**config.mk**
```make
export PLATFORM = ihp-sg13g2
export DESIGN_NAME = decode_stage_flat
export DESIGN_NICKNAME = d
export VERILOG_FILES = /design/src/rtl/decode_stage_pkg.sv /design/src/rtl/decode_stage_if.sv /design/src/rtl/decode_stage_reg_file.sv /design/src/rtl/decode_stage.sv /design/src/flat_wrapper.sv
export SDC_FILE = /design/constraint.sdc
export NUM_CORES = 2
export LEC_CHECK = 0
export BUFFER_PORTS_ARGS = -buffer_cell sg13g2_buf_2
export CORE_AREA = 22 22 510 513
export DETAILED_ROUTE_END_ITERATION = 8
export DIE_AREA = 0 0 532 535
export PLACE_DENSITY = 0.74
export SLEW_MARGIN = 15
export SYNTH_ARGS = -nofsm -noshare
export SYNTH_HDL_FRONTEND = slang
export SYNTH_SLANG_ARGS = --single-unit
export TNS_END_PERCENT = 20
```
**constraint.sdc**
```tcl
create_clock -name clk -period 1.5 [get_ports clk]
set_clock_uncertainty 0.05 [all_clocks]
set_input_delay 0.15 -clock clk [delete_from_list [all_inputs] [get_ports clk]]
set_output_delay 0.15 -clock clk [all_outputs]
set_load 0.03 [all_outputs]
```
**src/rtl/decode_stage_pkg.sv**
```systemverilog
// Shared RV32I decode definitions: opcode constants, immediate formats, ID/EX record.
// Latency: n/a (types and pure functions only).
// Backpressure: n/a.
package decode_stage_pkg;

  localparam int XLEN   = 32;
  localparam int REG_AW = 5;

  // RV32I base opcodes; the EX stage keys off the same constants
  localparam logic [6:0] OPC_LUI    = 7'b0110111;
  localparam logic [6:0] OPC_AUIPC  = 7'b0010111;
  localparam logic [6:0] OPC_JAL    = 7'b1101111;
  localparam logic [6:0] OPC_JALR   = 7'b1100111;
  localparam logic [6:0] OPC_BRANCH = 7'b1100011;
  localparam logic [6:0] OPC_LOAD   = 7'b0000011;
  localparam logic [6:0] OPC_STORE  = 7'b0100011;
  localparam logic [6:0] OPC_OP_IMM = 7'b0010011;
  localparam logic [6:0] OPC_OP     = 7'b0110011;

  typedef enum logic [2:0] {
    IMM_NONE = 3'd0,
    IMM_I    = 3'd1,
    IMM_S    = 3'd2,
    IMM_B    = 3'd3,
    IMM_U    = 3'd4,
    IMM_J    = 3'd5
  } imm_fmt_e;

  // Contents of the ID/EX pipeline register
  typedef struct packed {
    logic              valid;
    logic [XLEN-1:0]   pc;
    logic [XLEN-1:0]   rs1_val;
    logic [XLEN-1:0]   rs2_val;
    logic [XLEN-1:0]   imm;
    logic [REG_AW-1:0] rs1;
    logic [REG_AW-1:0] rs2;
    logic [REG_AW-1:0] rd;
    logic [6:0]        opcode;
    logic [2:0]        funct3;
    logic              funct7_5;
    logic              illegal;
  } idex_t;

  // Which immediate layout an opcode carries; R-type and unknown opcodes have none
  function automatic imm_fmt_e imm_fmt_of(input logic [6:0] opc);
    imm_fmt_e fmt;
    case (opc)
      OPC_OP_IMM, OPC_LOAD, OPC_JALR: fmt = IMM_I;
      OPC_STORE:                      fmt = IMM_S;
      OPC_BRANCH:                     fmt = IMM_B;
      OPC_LUI, OPC_AUIPC:             fmt = IMM_U;
      OPC_JAL:                        fmt = IMM_J;
      default:                        fmt = IMM_NONE;
    endcase
    return fmt;
  endfunction

  function automatic logic opcode_legal(input logic [6:0] opc);
    logic ok;
    case (opc)
      OPC_LUI, OPC_AUIPC, OPC_JAL, OPC_JALR, OPC_BRANCH,
      OPC_LOAD, OPC_STORE, OPC_OP_IMM, OPC_OP: ok = 1'b1;
      default:                                 ok = 1'b0;
    endcase
    return ok;
  endfunction

endpackage

```
**src/rtl/decode_stage_if.sv**
```systemverilog
// Bundle of fetch, EX-feedback, WB write port and ID/EX outputs around the decode stage.
// Latency: n/a (wiring only).
// Backpressure: stall flows from slave (decode) back to master (fetch side).
interface decode_stage_if;
  import decode_stage_pkg::*;

  // fetch side
  logic [XLEN-1:0]   PC_in;
  logic [XLEN-1:0]   instr;
  logic              valid_in;
  logic              stall;
  // EX feedback
  logic              flush;
  logic              ex_memRead;
  logic [REG_AW-1:0] ex_rd;
  // WB register-file write port
  logic              wb_en;
  logic [REG_AW-1:0] wb_rd;
  logic [XLEN-1:0]   wb_data;
  // ID/EX register
  logic              valid_out;
  logic [XLEN-1:0]   PC_out;
  logic [XLEN-1:0]   rs1_val;
  logic [XLEN-1:0]   rs2_val;
  logic [XLEN-1:0]   imm;
  logic [REG_AW-1:0] rs1;
  logic [REG_AW-1:0] rs2;
  logic [REG_AW-1:0] rd;
  logic [6:0]        opcode;
  logic [2:0]        funct3;
  logic              funct7_5;
  logic              illegal;

  modport master (
    output PC_in, instr, valid_in, flush, ex_memRead, ex_rd, wb_en, wb_rd, wb_data,
    input  stall, valid_out, PC_out, rs1_val, rs2_val, imm, rs1, rs2, rd,
           opcode, funct3, funct7_5, illegal
  );

  modport slave (
    input  PC_in, instr, valid_in, flush, ex_memRead, ex_rd, wb_en, wb_rd, wb_data,
    output stall, valid_out, PC_out, rs1_val, rs2_val, imm, rs1, rs2, rd,
           opcode, funct3, funct7_5, illegal
  );

endinterface

```
**src/rtl/decode_stage_reg_file.sv**
```systemverilog
// 32x32 integer register file, x0 hard-wired to zero, write-through bypass on reads.
// Latency: reads combinational, write lands at the clock edge.
// Backpressure: none; writes are always accepted, even while decode is stalled or flushed.
module reg_file
  import decode_stage_pkg::*;
(
  input  logic              clk,
  input  logic              reset,
  input  logic              wr_vld,
  input  logic [REG_AW-1:0] wr_addr,
  input  logic [XLEN-1:0]   wr_dat,
  input  logic [REG_AW-1:0] rd1_addr,
  output logic [XLEN-1:0]   rd1_dat,
  input  logic [REG_AW-1:0] rd2_addr,
  output logic [XLEN-1:0]   rd2_dat
);

  logic [XLEN-1:0] regs_q [32];
  logic [XLEN-1:0] regs_d [32];

  // Next register contents: one write per cycle, x0 writes dropped
  always_comb begin
    regs_d = regs_q;
    if (wr_vld && (wr_addr != '0)) begin
      regs_d[wr_addr] = wr_dat;
    end
  end

  // Register array update; reset wins over a concurrent write
  always_ff @(posedge clk) begin
    if (reset) begin
      regs_q <= '{default: '0};
    end else begin
      regs_q <= regs_d;
    end
  end

  // Read ports: x0 reads zero, a same-cycle write to the read address is forwarded
  always_comb begin
    rd1_dat = regs_q[rd1_addr];
    rd2_dat = regs_q[rd2_addr];
    if (wr_vld && (wr_addr == rd1_addr)) rd1_dat = wr_dat;
    if (wr_vld && (wr_addr == rd2_addr)) rd2_dat = wr_dat;
    if (rd1_addr == '0) rd1_dat = '0;
    if (rd2_addr == '0) rd2_dat = '0;
  end

endmodule

```
**src/rtl/decode_stage.sv**
```systemverilog
// RV32I decode: field split, immediate generation, register read, load-use stall, ID/EX register.
// Latency: 1 cycle from PC_in/instr to the ID/EX outputs; stall is combinational.
// Backpressure: a load-use hazard raises stall and inserts a bubble; flush overrides stall.
module decode_stage
  import decode_stage_pkg::*;
(
  input  logic          clk,
  input  logic          reset,
  decode_stage_if.slave dif
);

  logic [6:0]        opc;
  logic [REG_AW-1:0] rs1_a;
  logic [REG_AW-1:0] rs2_a;
  logic [XLEN-1:0]   rs1_rdat;
  logic [XLEN-1:0]   rs2_rdat;
  logic [XLEN-1:0]   imm_dec;
  logic              rs1_used;
  logic              rs2_used;
  logic              hazard;
  logic              stall;
  idex_t             idex_d;
  idex_t             idex_q;

  assign opc   = dif.instr[6:0];
  assign rs1_a = dif.instr[19:15];
  assign rs2_a = dif.instr[24:20];

  reg_file u_reg_file (
    .clk      (clk),
    .reset    (reset),
    .wr_vld   (dif.wb_en),
    .wr_addr  (dif.wb_rd),
    .wr_dat   (dif.wb_data),
    .rd1_addr (rs1_a),
    .rd1_dat  (rs1_rdat),
    .rd2_addr (rs2_a),
    .rd2_dat  (rs2_rdat)
  );

  // Sign-extended immediate for the opcode's format; zero when there is none
  always_comb begin
    imm_dec = '0;
    case (imm_fmt_of(opc))
      IMM_I: imm_dec = {{20{dif.instr[31]}}, dif.instr[31:20]};
      IMM_S: imm_dec = {{20{dif.instr[31]}}, dif.instr[31:25], dif.instr[11:7]};
      IMM_B: imm_dec = {{19{dif.instr[31]}}, dif.instr[31], dif.instr[7],
                        dif.instr[30:25], dif.instr[11:8], 1'b0};
      IMM_U: imm_dec = {dif.instr[31:12], 12'h000};
      IMM_J: imm_dec = {{11{dif.instr[31]}}, dif.instr[31], dif.instr[19:12],
                        dif.instr[20], dif.instr[30:21], 1'b0};
      default: imm_dec = '0;
    endcase
  end

  // Load-use hazard: a load in EX writes a register this instruction actually reads
  always_comb begin
    rs1_used = !((opc == OPC_LUI) || (opc == OPC_AUIPC) || (opc == OPC_JAL));
    rs2_used = (opc == OPC_BRANCH) || (opc == OPC_STORE) || (opc == OPC_OP);
    hazard   = dif.valid_in && dif.ex_memRead && (dif.ex_rd != '0) &&
               (((dif.ex_rd == rs1_a) && rs1_used) || ((dif.ex_rd == rs2_a) && rs2_used));
  end

  // A flushed instruction is discarded anyway, so it never needs to hold fetch
  assign stall     = hazard && !dif.flush && !reset;
  assign dif.stall = stall;

  // Next ID/EX content: decoded instruction, or an all-zero bubble
  always_comb begin
    idex_d = '0;
    if (dif.valid_in && !dif.flush && !stall) begin
      idex_d.valid    = 1'b1;
      idex_d.pc       = dif.PC_in;
      idex_d.rs1_val  = rs1_rdat;
      idex_d.rs2_val  = rs2_rdat;
      idex_d.imm      = imm_dec;
      idex_d.rs1      = rs1_a;
      idex_d.rs2      = rs2_a;
      idex_d.rd       = dif.instr[11:7];
      idex_d.opcode   = opc;
      idex_d.funct3   = dif.instr[14:12];
      idex_d.funct7_5 = dif.instr[30];
      idex_d.illegal  = !opcode_legal(opc);
    end
  end

  // ID/EX pipeline register
  always_ff @(posedge clk) begin
    if (reset) begin
      idex_q <= '0;
    end else begin
      idex_q <= idex_d;
    end
  end

  assign dif.valid_out = idex_q.valid;
  assign dif.PC_out    = idex_q.pc;
  assign dif.rs1_val   = idex_q.rs1_val;
  assign dif.rs2_val   = idex_q.rs2_val;
  assign dif.imm       = idex_q.imm;
  assign dif.rs1       = idex_q.rs1;
  assign dif.rs2       = idex_q.rs2;
  assign dif.rd        = idex_q.rd;
  assign dif.opcode    = idex_q.opcode;
  assign dif.funct3    = idex_q.funct3;
  assign dif.funct7_5  = idex_q.funct7_5;
  assign dif.illegal   = idex_q.illegal;

endmodule
```
**src/flat_wrapper.sv**
```systemverilog
// flat-port wrapper written by rule: the top's interface ports become plain ports
module decode_stage_flat import decode_stage_pkg::*;
  (clk, reset, dif_PC_in, dif_instr, dif_valid_in, dif_flush, dif_ex_memRead, dif_ex_rd, dif_wb_en, dif_wb_rd, dif_wb_data, dif_stall, dif_valid_out, dif_PC_out, dif_rs1_val, dif_rs2_val, dif_imm, dif_rs1, dif_rs2, dif_rd, dif_opcode, dif_funct3, dif_funct7_5, dif_illegal);
  decode_stage_if dif_i ();
  input  logic clk;
  input  logic reset;
  input wire logic [$bits(dif_i.PC_in)-1:0] dif_PC_in;
  input wire logic [$bits(dif_i.instr)-1:0] dif_instr;
  input wire logic [$bits(dif_i.valid_in)-1:0] dif_valid_in;
  input wire logic [$bits(dif_i.flush)-1:0] dif_flush;
  input wire logic [$bits(dif_i.ex_memRead)-1:0] dif_ex_memRead;
  input wire logic [$bits(dif_i.ex_rd)-1:0] dif_ex_rd;
  input wire logic [$bits(dif_i.wb_en)-1:0] dif_wb_en;
  input wire logic [$bits(dif_i.wb_rd)-1:0] dif_wb_rd;
  input wire logic [$bits(dif_i.wb_data)-1:0] dif_wb_data;
  output wire logic [$bits(dif_i.stall)-1:0] dif_stall;
  output wire logic [$bits(dif_i.valid_out)-1:0] dif_valid_out;
  output wire logic [$bits(dif_i.PC_out)-1:0] dif_PC_out;
  output wire logic [$bits(dif_i.rs1_val)-1:0] dif_rs1_val;
  output wire logic [$bits(dif_i.rs2_val)-1:0] dif_rs2_val;
  output wire logic [$bits(dif_i.imm)-1:0] dif_imm;
  output wire logic [$bits(dif_i.rs1)-1:0] dif_rs1;
  output wire logic [$bits(dif_i.rs2)-1:0] dif_rs2;
  output wire logic [$bits(dif_i.rd)-1:0] dif_rd;
  output wire logic [$bits(dif_i.opcode)-1:0] dif_opcode;
  output wire logic [$bits(dif_i.funct3)-1:0] dif_funct3;
  output wire logic [$bits(dif_i.funct7_5)-1:0] dif_funct7_5;
  output wire logic [$bits(dif_i.illegal)-1:0] dif_illegal;
  assign dif_i.PC_in = dif_PC_in;
  assign dif_i.instr = dif_instr;
  assign dif_i.valid_in = dif_valid_in;
  assign dif_i.flush = dif_flush;
  assign dif_i.ex_memRead = dif_ex_memRead;
  assign dif_i.ex_rd = dif_ex_rd;
  assign dif_i.wb_en = dif_wb_en;
  assign dif_i.wb_rd = dif_wb_rd;
  assign dif_i.wb_data = dif_wb_data;
  assign dif_stall = dif_i.stall;
  assign dif_valid_out = dif_i.valid_out;
  assign dif_PC_out = dif_i.PC_out;
  assign dif_rs1_val = dif_i.rs1_val;
  assign dif_rs2_val = dif_i.rs2_val;
  assign dif_imm = dif_i.imm;
  assign dif_rs1 = dif_i.rs1;
  assign dif_rs2 = dif_i.rs2;
  assign dif_rd = dif_i.rd;
  assign dif_opcode = dif_i.opcode;
  assign dif_funct3 = dif_i.funct3;
  assign dif_funct7_5 = dif_i.funct7_5;
  assign dif_illegal = dif_i.illegal;
  decode_stage u_core (.clk(clk), .reset(reset), .dif(dif_i));
endmodule
```
# Yosys cells after proc, flatten, opt, wreduce, memory -nomap -nowiden
# Index checks and enable logic that the tools add are counted.
# word_totals
output_inout_bits	157
elab_cells	121
reg_bits	1180
input_bits	112
# op_classes
n_reduce_logical	33
bitwise_logic	4
n_eq_ne	18
n_mux	18
magnitude_cmp	4
# op_table
operator	n
1024-bit bitwise mux	1
32-bit binary-select mux with 5-bit select	2
32-bit 2-to-1 mux	9
32-bit demux with 5-bit select	1
32-bit one-hot mux with 5 select lines	1
156-bit 2-to-1 mux	1
7-bit by 6-bit equality test with 1-bit output (second input constant)	3
7-bit equality test (second input constant)	3
5-bit equality test	4
6-bit >= comparator (second input constant)	3
5-bit inverter with 6-bit output	3
3-bit one-hot mux with 5 select lines	1
7-bit by 5-bit equality test with 1-bit output (second input constant)	2
1-bit logical AND	13
5-bit logical NOT	2
5-bit nonzero test	2
3-bit OR reduction	3
9-bit OR reduction	1
7-bit by 2-bit equality test with 1-bit output (second input constant)	1
3-bit by 2-bit equality test with 1-bit output (second input constant)	2
3-bit equality test (second input constant)	2
6-bit by 1-bit < comparator with 1-bit output (second input constant)	1
1-bit logical NOT	5
1-bit logical OR	5
4 further kinds	6

# Logic depth before layout (Yosys ltp)
# depth
depth_word	14
depth_mapped	14
mapped_depth_nobuf	7

# Hierarchy
# From an unflattened synthesis, not the netlist that was laid out.
# hier_totals
cells_unflattened	6774
hier_area_um2	122078.0
# by_module_without_submodules
mod	seq_area_each_um2	instances	cells_per_inst	area_each_um2
reg_file	48596.9	1	6206	109729.4
decode_stage	7642.3	1	568	12348.6

# Worst setup path after synthesis
# No wires, ideal clock.
# synth_timing
path_type	input port to flip-flop
startpoint	in dif_instr[5]
endpoint	reg u_core.idex_q (netlist bit u_core.dif.rs2[3])
setup_slack_ns	0.058
cell_stages	14
t_arrival_ns	1.275
path_cell_list	buf_16 > nor2b_2 > buf_8 > nand3_1 > a21oi_2 > buf_8 > o21ai_1 > buf_4 > a21o_2 > buf_16 > inv_8 > buf_16 > buf_16 > and2_1
# synth_between
elab_chain_cells	13
# synth_lines
element	line	source
from (decl)	flat_wrapper.sv:8	input wire logic [$bits(dif_i.instr)-1:0] dif_instr;
7-bit by 6-bit equality test with 1-bit output / 7-bit by 5-bit equality test with 1-bit output (equally long branches)	decode_stage.sv:58	rs1_used = !((opc == OPC_LUI) || (opc == OPC_AUIPC) || (opc == OPC_JAL));
1-bit logical OR (2 in a row)	decode_stage.sv:58	
1-bit logical NOT	decode_stage.sv:58	
1-bit logical AND	decode_stage.sv:61	(((dif.ex_rd == rs1_a) && rs1_used) || ((dif.ex_rd == rs2_a) && rs2_used));
1-bit logical OR *	decode_stage.sv:61	
1-bit logical AND *	decode_stage.sv:60	hazard = dif.valid_in && dif.ex_memRead && (dif.ex_rd != '0) &&
1-bit logical AND * (2 in a row)	decode_stage.sv:65	assign stall = hazard && !dif.flush && !reset;
1-bit logical NOT *	decode_stage.sv:71	if (dif.valid_in && !dif.flush && !stall) begin
1-bit logical AND *	decode_stage.sv:71	
1-bit inverter (no line) *	--	
2-bit OR reduction (no line) *	--	
to (signal assigned)	decode_stage.sv:92	idex_q <= idex_d;
to (decl)	decode_stage.sv:23	idex_t idex_q;
# Every way passes the cells marked *; elsewhere a longest branch is shown, timed or not.
# A chain may end at the register's enable or synchronous reset.

# Final worst setup path
# layout_timing
startpoint	in dif_instr[20]
endpoint	reg u_core.idex_q (netlist bit u_core.dif.rs2_val[9])
# layout_between
elab_chain_cells	10
# layout_lines
element
branches (longest 10 deep; another with 32-bit binary-select mux with 5-bit select)
# Parallel ways; which one is timed is not known. The select of a mux whose other input is x is not followed.

==> flow_metrics.py <==
metrics = {
    "run_status": {
        "run_status": "finished, violations left",
        "violations": "max-fanout violations, negative setup slack",
    },
    "synthesis": {
        "ys_seq_area_share_pct": 47.5,
        "synth_seq_cells": 1148,
        "yosys_warnings": 1,
        "synth_compound_area_share_pct": 12.7,
        "synthSimpleGateAreaFrac_pct": 17.8,
        "synth_cells": 6858,
        "synth.distinct_cells": 38,
        "synthMuxAreaShare_pct": 14.4,
        "synthXorXnorAreaFrac_pct": 0.245,
        "synth_comb_area_leader": "simple AND/OR/NAND/NOR gates",
        "synth.avg_cell_area_um2": 17.3,
        "syn-cell-area_mm2": 0.118,
    },
    "clock_network": {
        "cts-root-buf": "buf_16",
        "htree_num_levels": 5,
        "cts_inserted_buffers": 193,
        "clk_pin_slew_ns": 0.03,
        "cts_tree": "done",
        "clk-insertion-delay-late_ns": 0.44,
        "cts_sinks": 1148,
        "clock_path_buffers": 4,
    },
    "global_route": {
        "antenna_found_initial": 3,
        "grt_max_degree": 17,
        "grt_pass1_wl_um": 528000,
        "grt_pass1_vias": 59200,
        "grt-ovfl-total": 0,
        "grtUsageTotal_pct": 16.6,
    },
    "drt": {
        "first_pass_iters": 5,
        "dr_wl_metal3_um": 166000,
        "vias_per_cell": 6.89,
        "ant_nets": 0,
        "top_layer": "Metal5",
        "dr_wl_metal4_um": 45700,
        "drt_iter0_drc": 6167,
        "vias": 63600,
        "drc": 0,
        "metal2Wirelength_um": 163000,
        "routed_wl_um": 378000,
        "post_drt_wl_per_cell_um": 40.9,
    },
    "pwr": {
        "power_density_mw_per_mm2": 518,
        "total_power_w": 0.0784,
        "p_leak_nw": 6540,
        "peakVddDrop_v": 0.0282,
    },
    "sta": {
        "setup_viol": 9,
        "fin_ws_ns": -0.0921,
        "max_freq_mhz": 628,
        "rsz0062_at_grt": "true",
        "finalCritPeriodShare_pct": 106,
        "fanout_violations": 1,
        "final-hold-violation-count": 0,
        "tightestPinTransition_ns": 0.373,
        "fin_crit_ns": 1.59,
        "tns_ns": -0.176,
        "slew_headroom_pct": 85.1,
        "slew_viol_final": 0,
    },
    "finish": {
        "drive_above_1_share_pct": 14.3,
        "syn2layout_area_growth_pct": 27.9,
        "final_cell_mix": "nand2_1 (2,122), dfrbpq_1 (1,148), tiehi (1,148), a21oi_1 (1,096), buf_1 (656)",
        "instances_no_fill": 9224,
        "layout_commonest_cell": "nand2_1",
        "layout.nets": 9320,
    },
    "placement": {
        "hpwlAfterDp_um": 290000,
        "gp_congestion": 0.566,
        "place_ws_ns": -0.549,
        "place_inst": 8921,
        "place.port_buffers": 268,
    },
    "floorplanning": {
        "num_rows": 129,
        "initial_utilization_pct": 49.8,
        "die_area_mm2": 0.285,
        "core_area_mm2": 0.238,
        "pin_count": 269,
        "die_y_um": 535,
        "tap-cell-count": 0,
        "die_w_um": 532,
    },
    "worst_setup_path": {
        "slowest_delay_ns": 0.26,
        "crit_chain": "buf_2 -> buf_2 -> buf_8 -> buf_8 -> nor2_1 -> buf_8 -> buf_4 -> a22oi_1 -> o21ai_1 -> a21o_1 -> a221oi_1 -> a221oi_1",
        "critPathTopFamily": "buffers and inverters",
        "critical_path_required_ns": 1.69,
        "rr_worst_depth": 7,
        "cp_max_fo": 6,
        "crit_path_start_kind": "input pin",
        "cp_slowest_cell": "a221oi_1",
        "endpoint_kind": "register",
        "worstPathArrival_ns": 1.78,
        "worst-path-buf-inv": 6,
        "worstSetupPathType": "in -> reg",
        "rrSetupSlack_ns": 0.15,
        "path_common_cell": "buf_8",
        "cp_num_cells": 12,
    },
    "min_path": {
        "min_path_cells": 3,
        "hp-class": "in -> reg",
    },
    "run": {
        "drv_cap": 0,
    },
}
Yosys cell counts (all sizes together):
cell type | instances | area share (%)
nand2 | 2122 | 13
dfrbpq | 1148 | 48
a21oi | 1097 | 8.4
buf | 809 | 7.0
mux4 | 363 | 12
o21ai | 227 | 1.7
mux2 | 179 | 2.7
nand2b | 163 | 1.2
a22oi | 124 | 1.1
nor2 | 110 | 0.68
a221oi | 99 | 1.2
and2 | 87 | 0.67
nor3 | 58 | 0.60
inv | 48 | 0.24
nand3 | 48 | 0.37
nor2b | 40 | 0.31
or2 | 32 | 0.25
nand4 | 27 | 0.25
a21o | 15 | 0.16
and3 | 13 | 0.14
xor2 | 12 | 0.15
nor4 | 10 | 0.092
or4 | 9 | 0.11
xnor2 | 8 | 0.098
nand3b | 7 | 0.075
or3 | 2 | 0.021
tiehi | 1 | 0.0061
what timing repair did:
action	in CTS	in global routing
endpoints found under the hold margin	401	0
setup endpoints to repair	2	18
gates resized for setup	10	7
hold buffers	92	0
setup buffers	3	0
pin swaps	8	3
layer usage:
layer   vias to the layer above  GRT usage, %
Metal1                    28500             -
Metal2                    30000          38.1
Metal3                     4900          26.3
Metal4                      237          2.97
Metal5                        -         0.283
cells by family after synthesis:
logic type      Yosys count
compound gates         1562
xor+xnor                 20
buf+inv                 857
flops                  1148
mux                     542
other cells               1
simple gates           2728
stage by stage:
stage	utilization, %	instance area [um^2]	hold slack, ns
2_1_floorplan	-	127000	0.187
3_3_place_gp	59.0	140000	0.246
3_5_place_dp	59.0	140000	0.251
4_1_cts	63.6	151000	0.000604
5_1_grt	63.6	151000	0.00114
6_report	63.6	151000	0.116
area by class of cell:
class                      count  area, um^2
timing repair buffer        1817       23500
antenna                        1        5.44
clock buffer                 209        9480
multi-input combinational   4852       53500
clock inverter                 1        10.9
sequential                  1148       56200
inverter                      48         281
tie                         1148        8330
fill                       11300       86500
worst paths after layout:
path / startpoint / to
setup reg to reg: u_core.u_reg_file.regs_q[845] / u_core.dif.rs1_val[13]
hold / removal: dif_instr[19] / u_core.dif.rs1[4]
setup / recovery: dif_instr[20] / u_core.dif.rs2_val[9]
hold reg to reg: u_core.u_reg_file.regs_q[101] / u_core.u_reg_file.regs_q[101]
registers in the layout, indices dropped and copies added (netlist names):
| signal | count |
|---|---|
| u_core.dif.rs2 | 5 |
| u_core.dif.opcode | 7 |
| u_core.dif.valid_out | 1 |
| u_core.u_reg_file.regs_q | 992 |
| u_core.dif.rs1 | 5 |
| u_core.dif.rd | 5 |
| u_core.dif.imm | 32 |
| u_core.dif.rs1_val | 32 |
| u_core.dif.funct7_5 | 1 |
| u_core.dif.funct3 | 3 |
| u_core.dif.illegal | 1 |
| u_core.dif.PC_out | 32 |
| u_core.dif.rs2_val | 32 |
power breakdown:
group | total (W) | internal (W) | switching, W
combinational | 0.00594 | 0.00269 | 0.00325
sequential | 0.0420 | 0.0418 | 0.000135
clock | 0.0305 | 0.0203 | 0.0103
tightest hold or removal path, delay by kind of cell:
kind                   cells  cell delay [ns]
and+or+nand+nor            1             0.11
buffers and inverters      2             0.30
No activity file was read; power rests on OpenSTA's default activity.
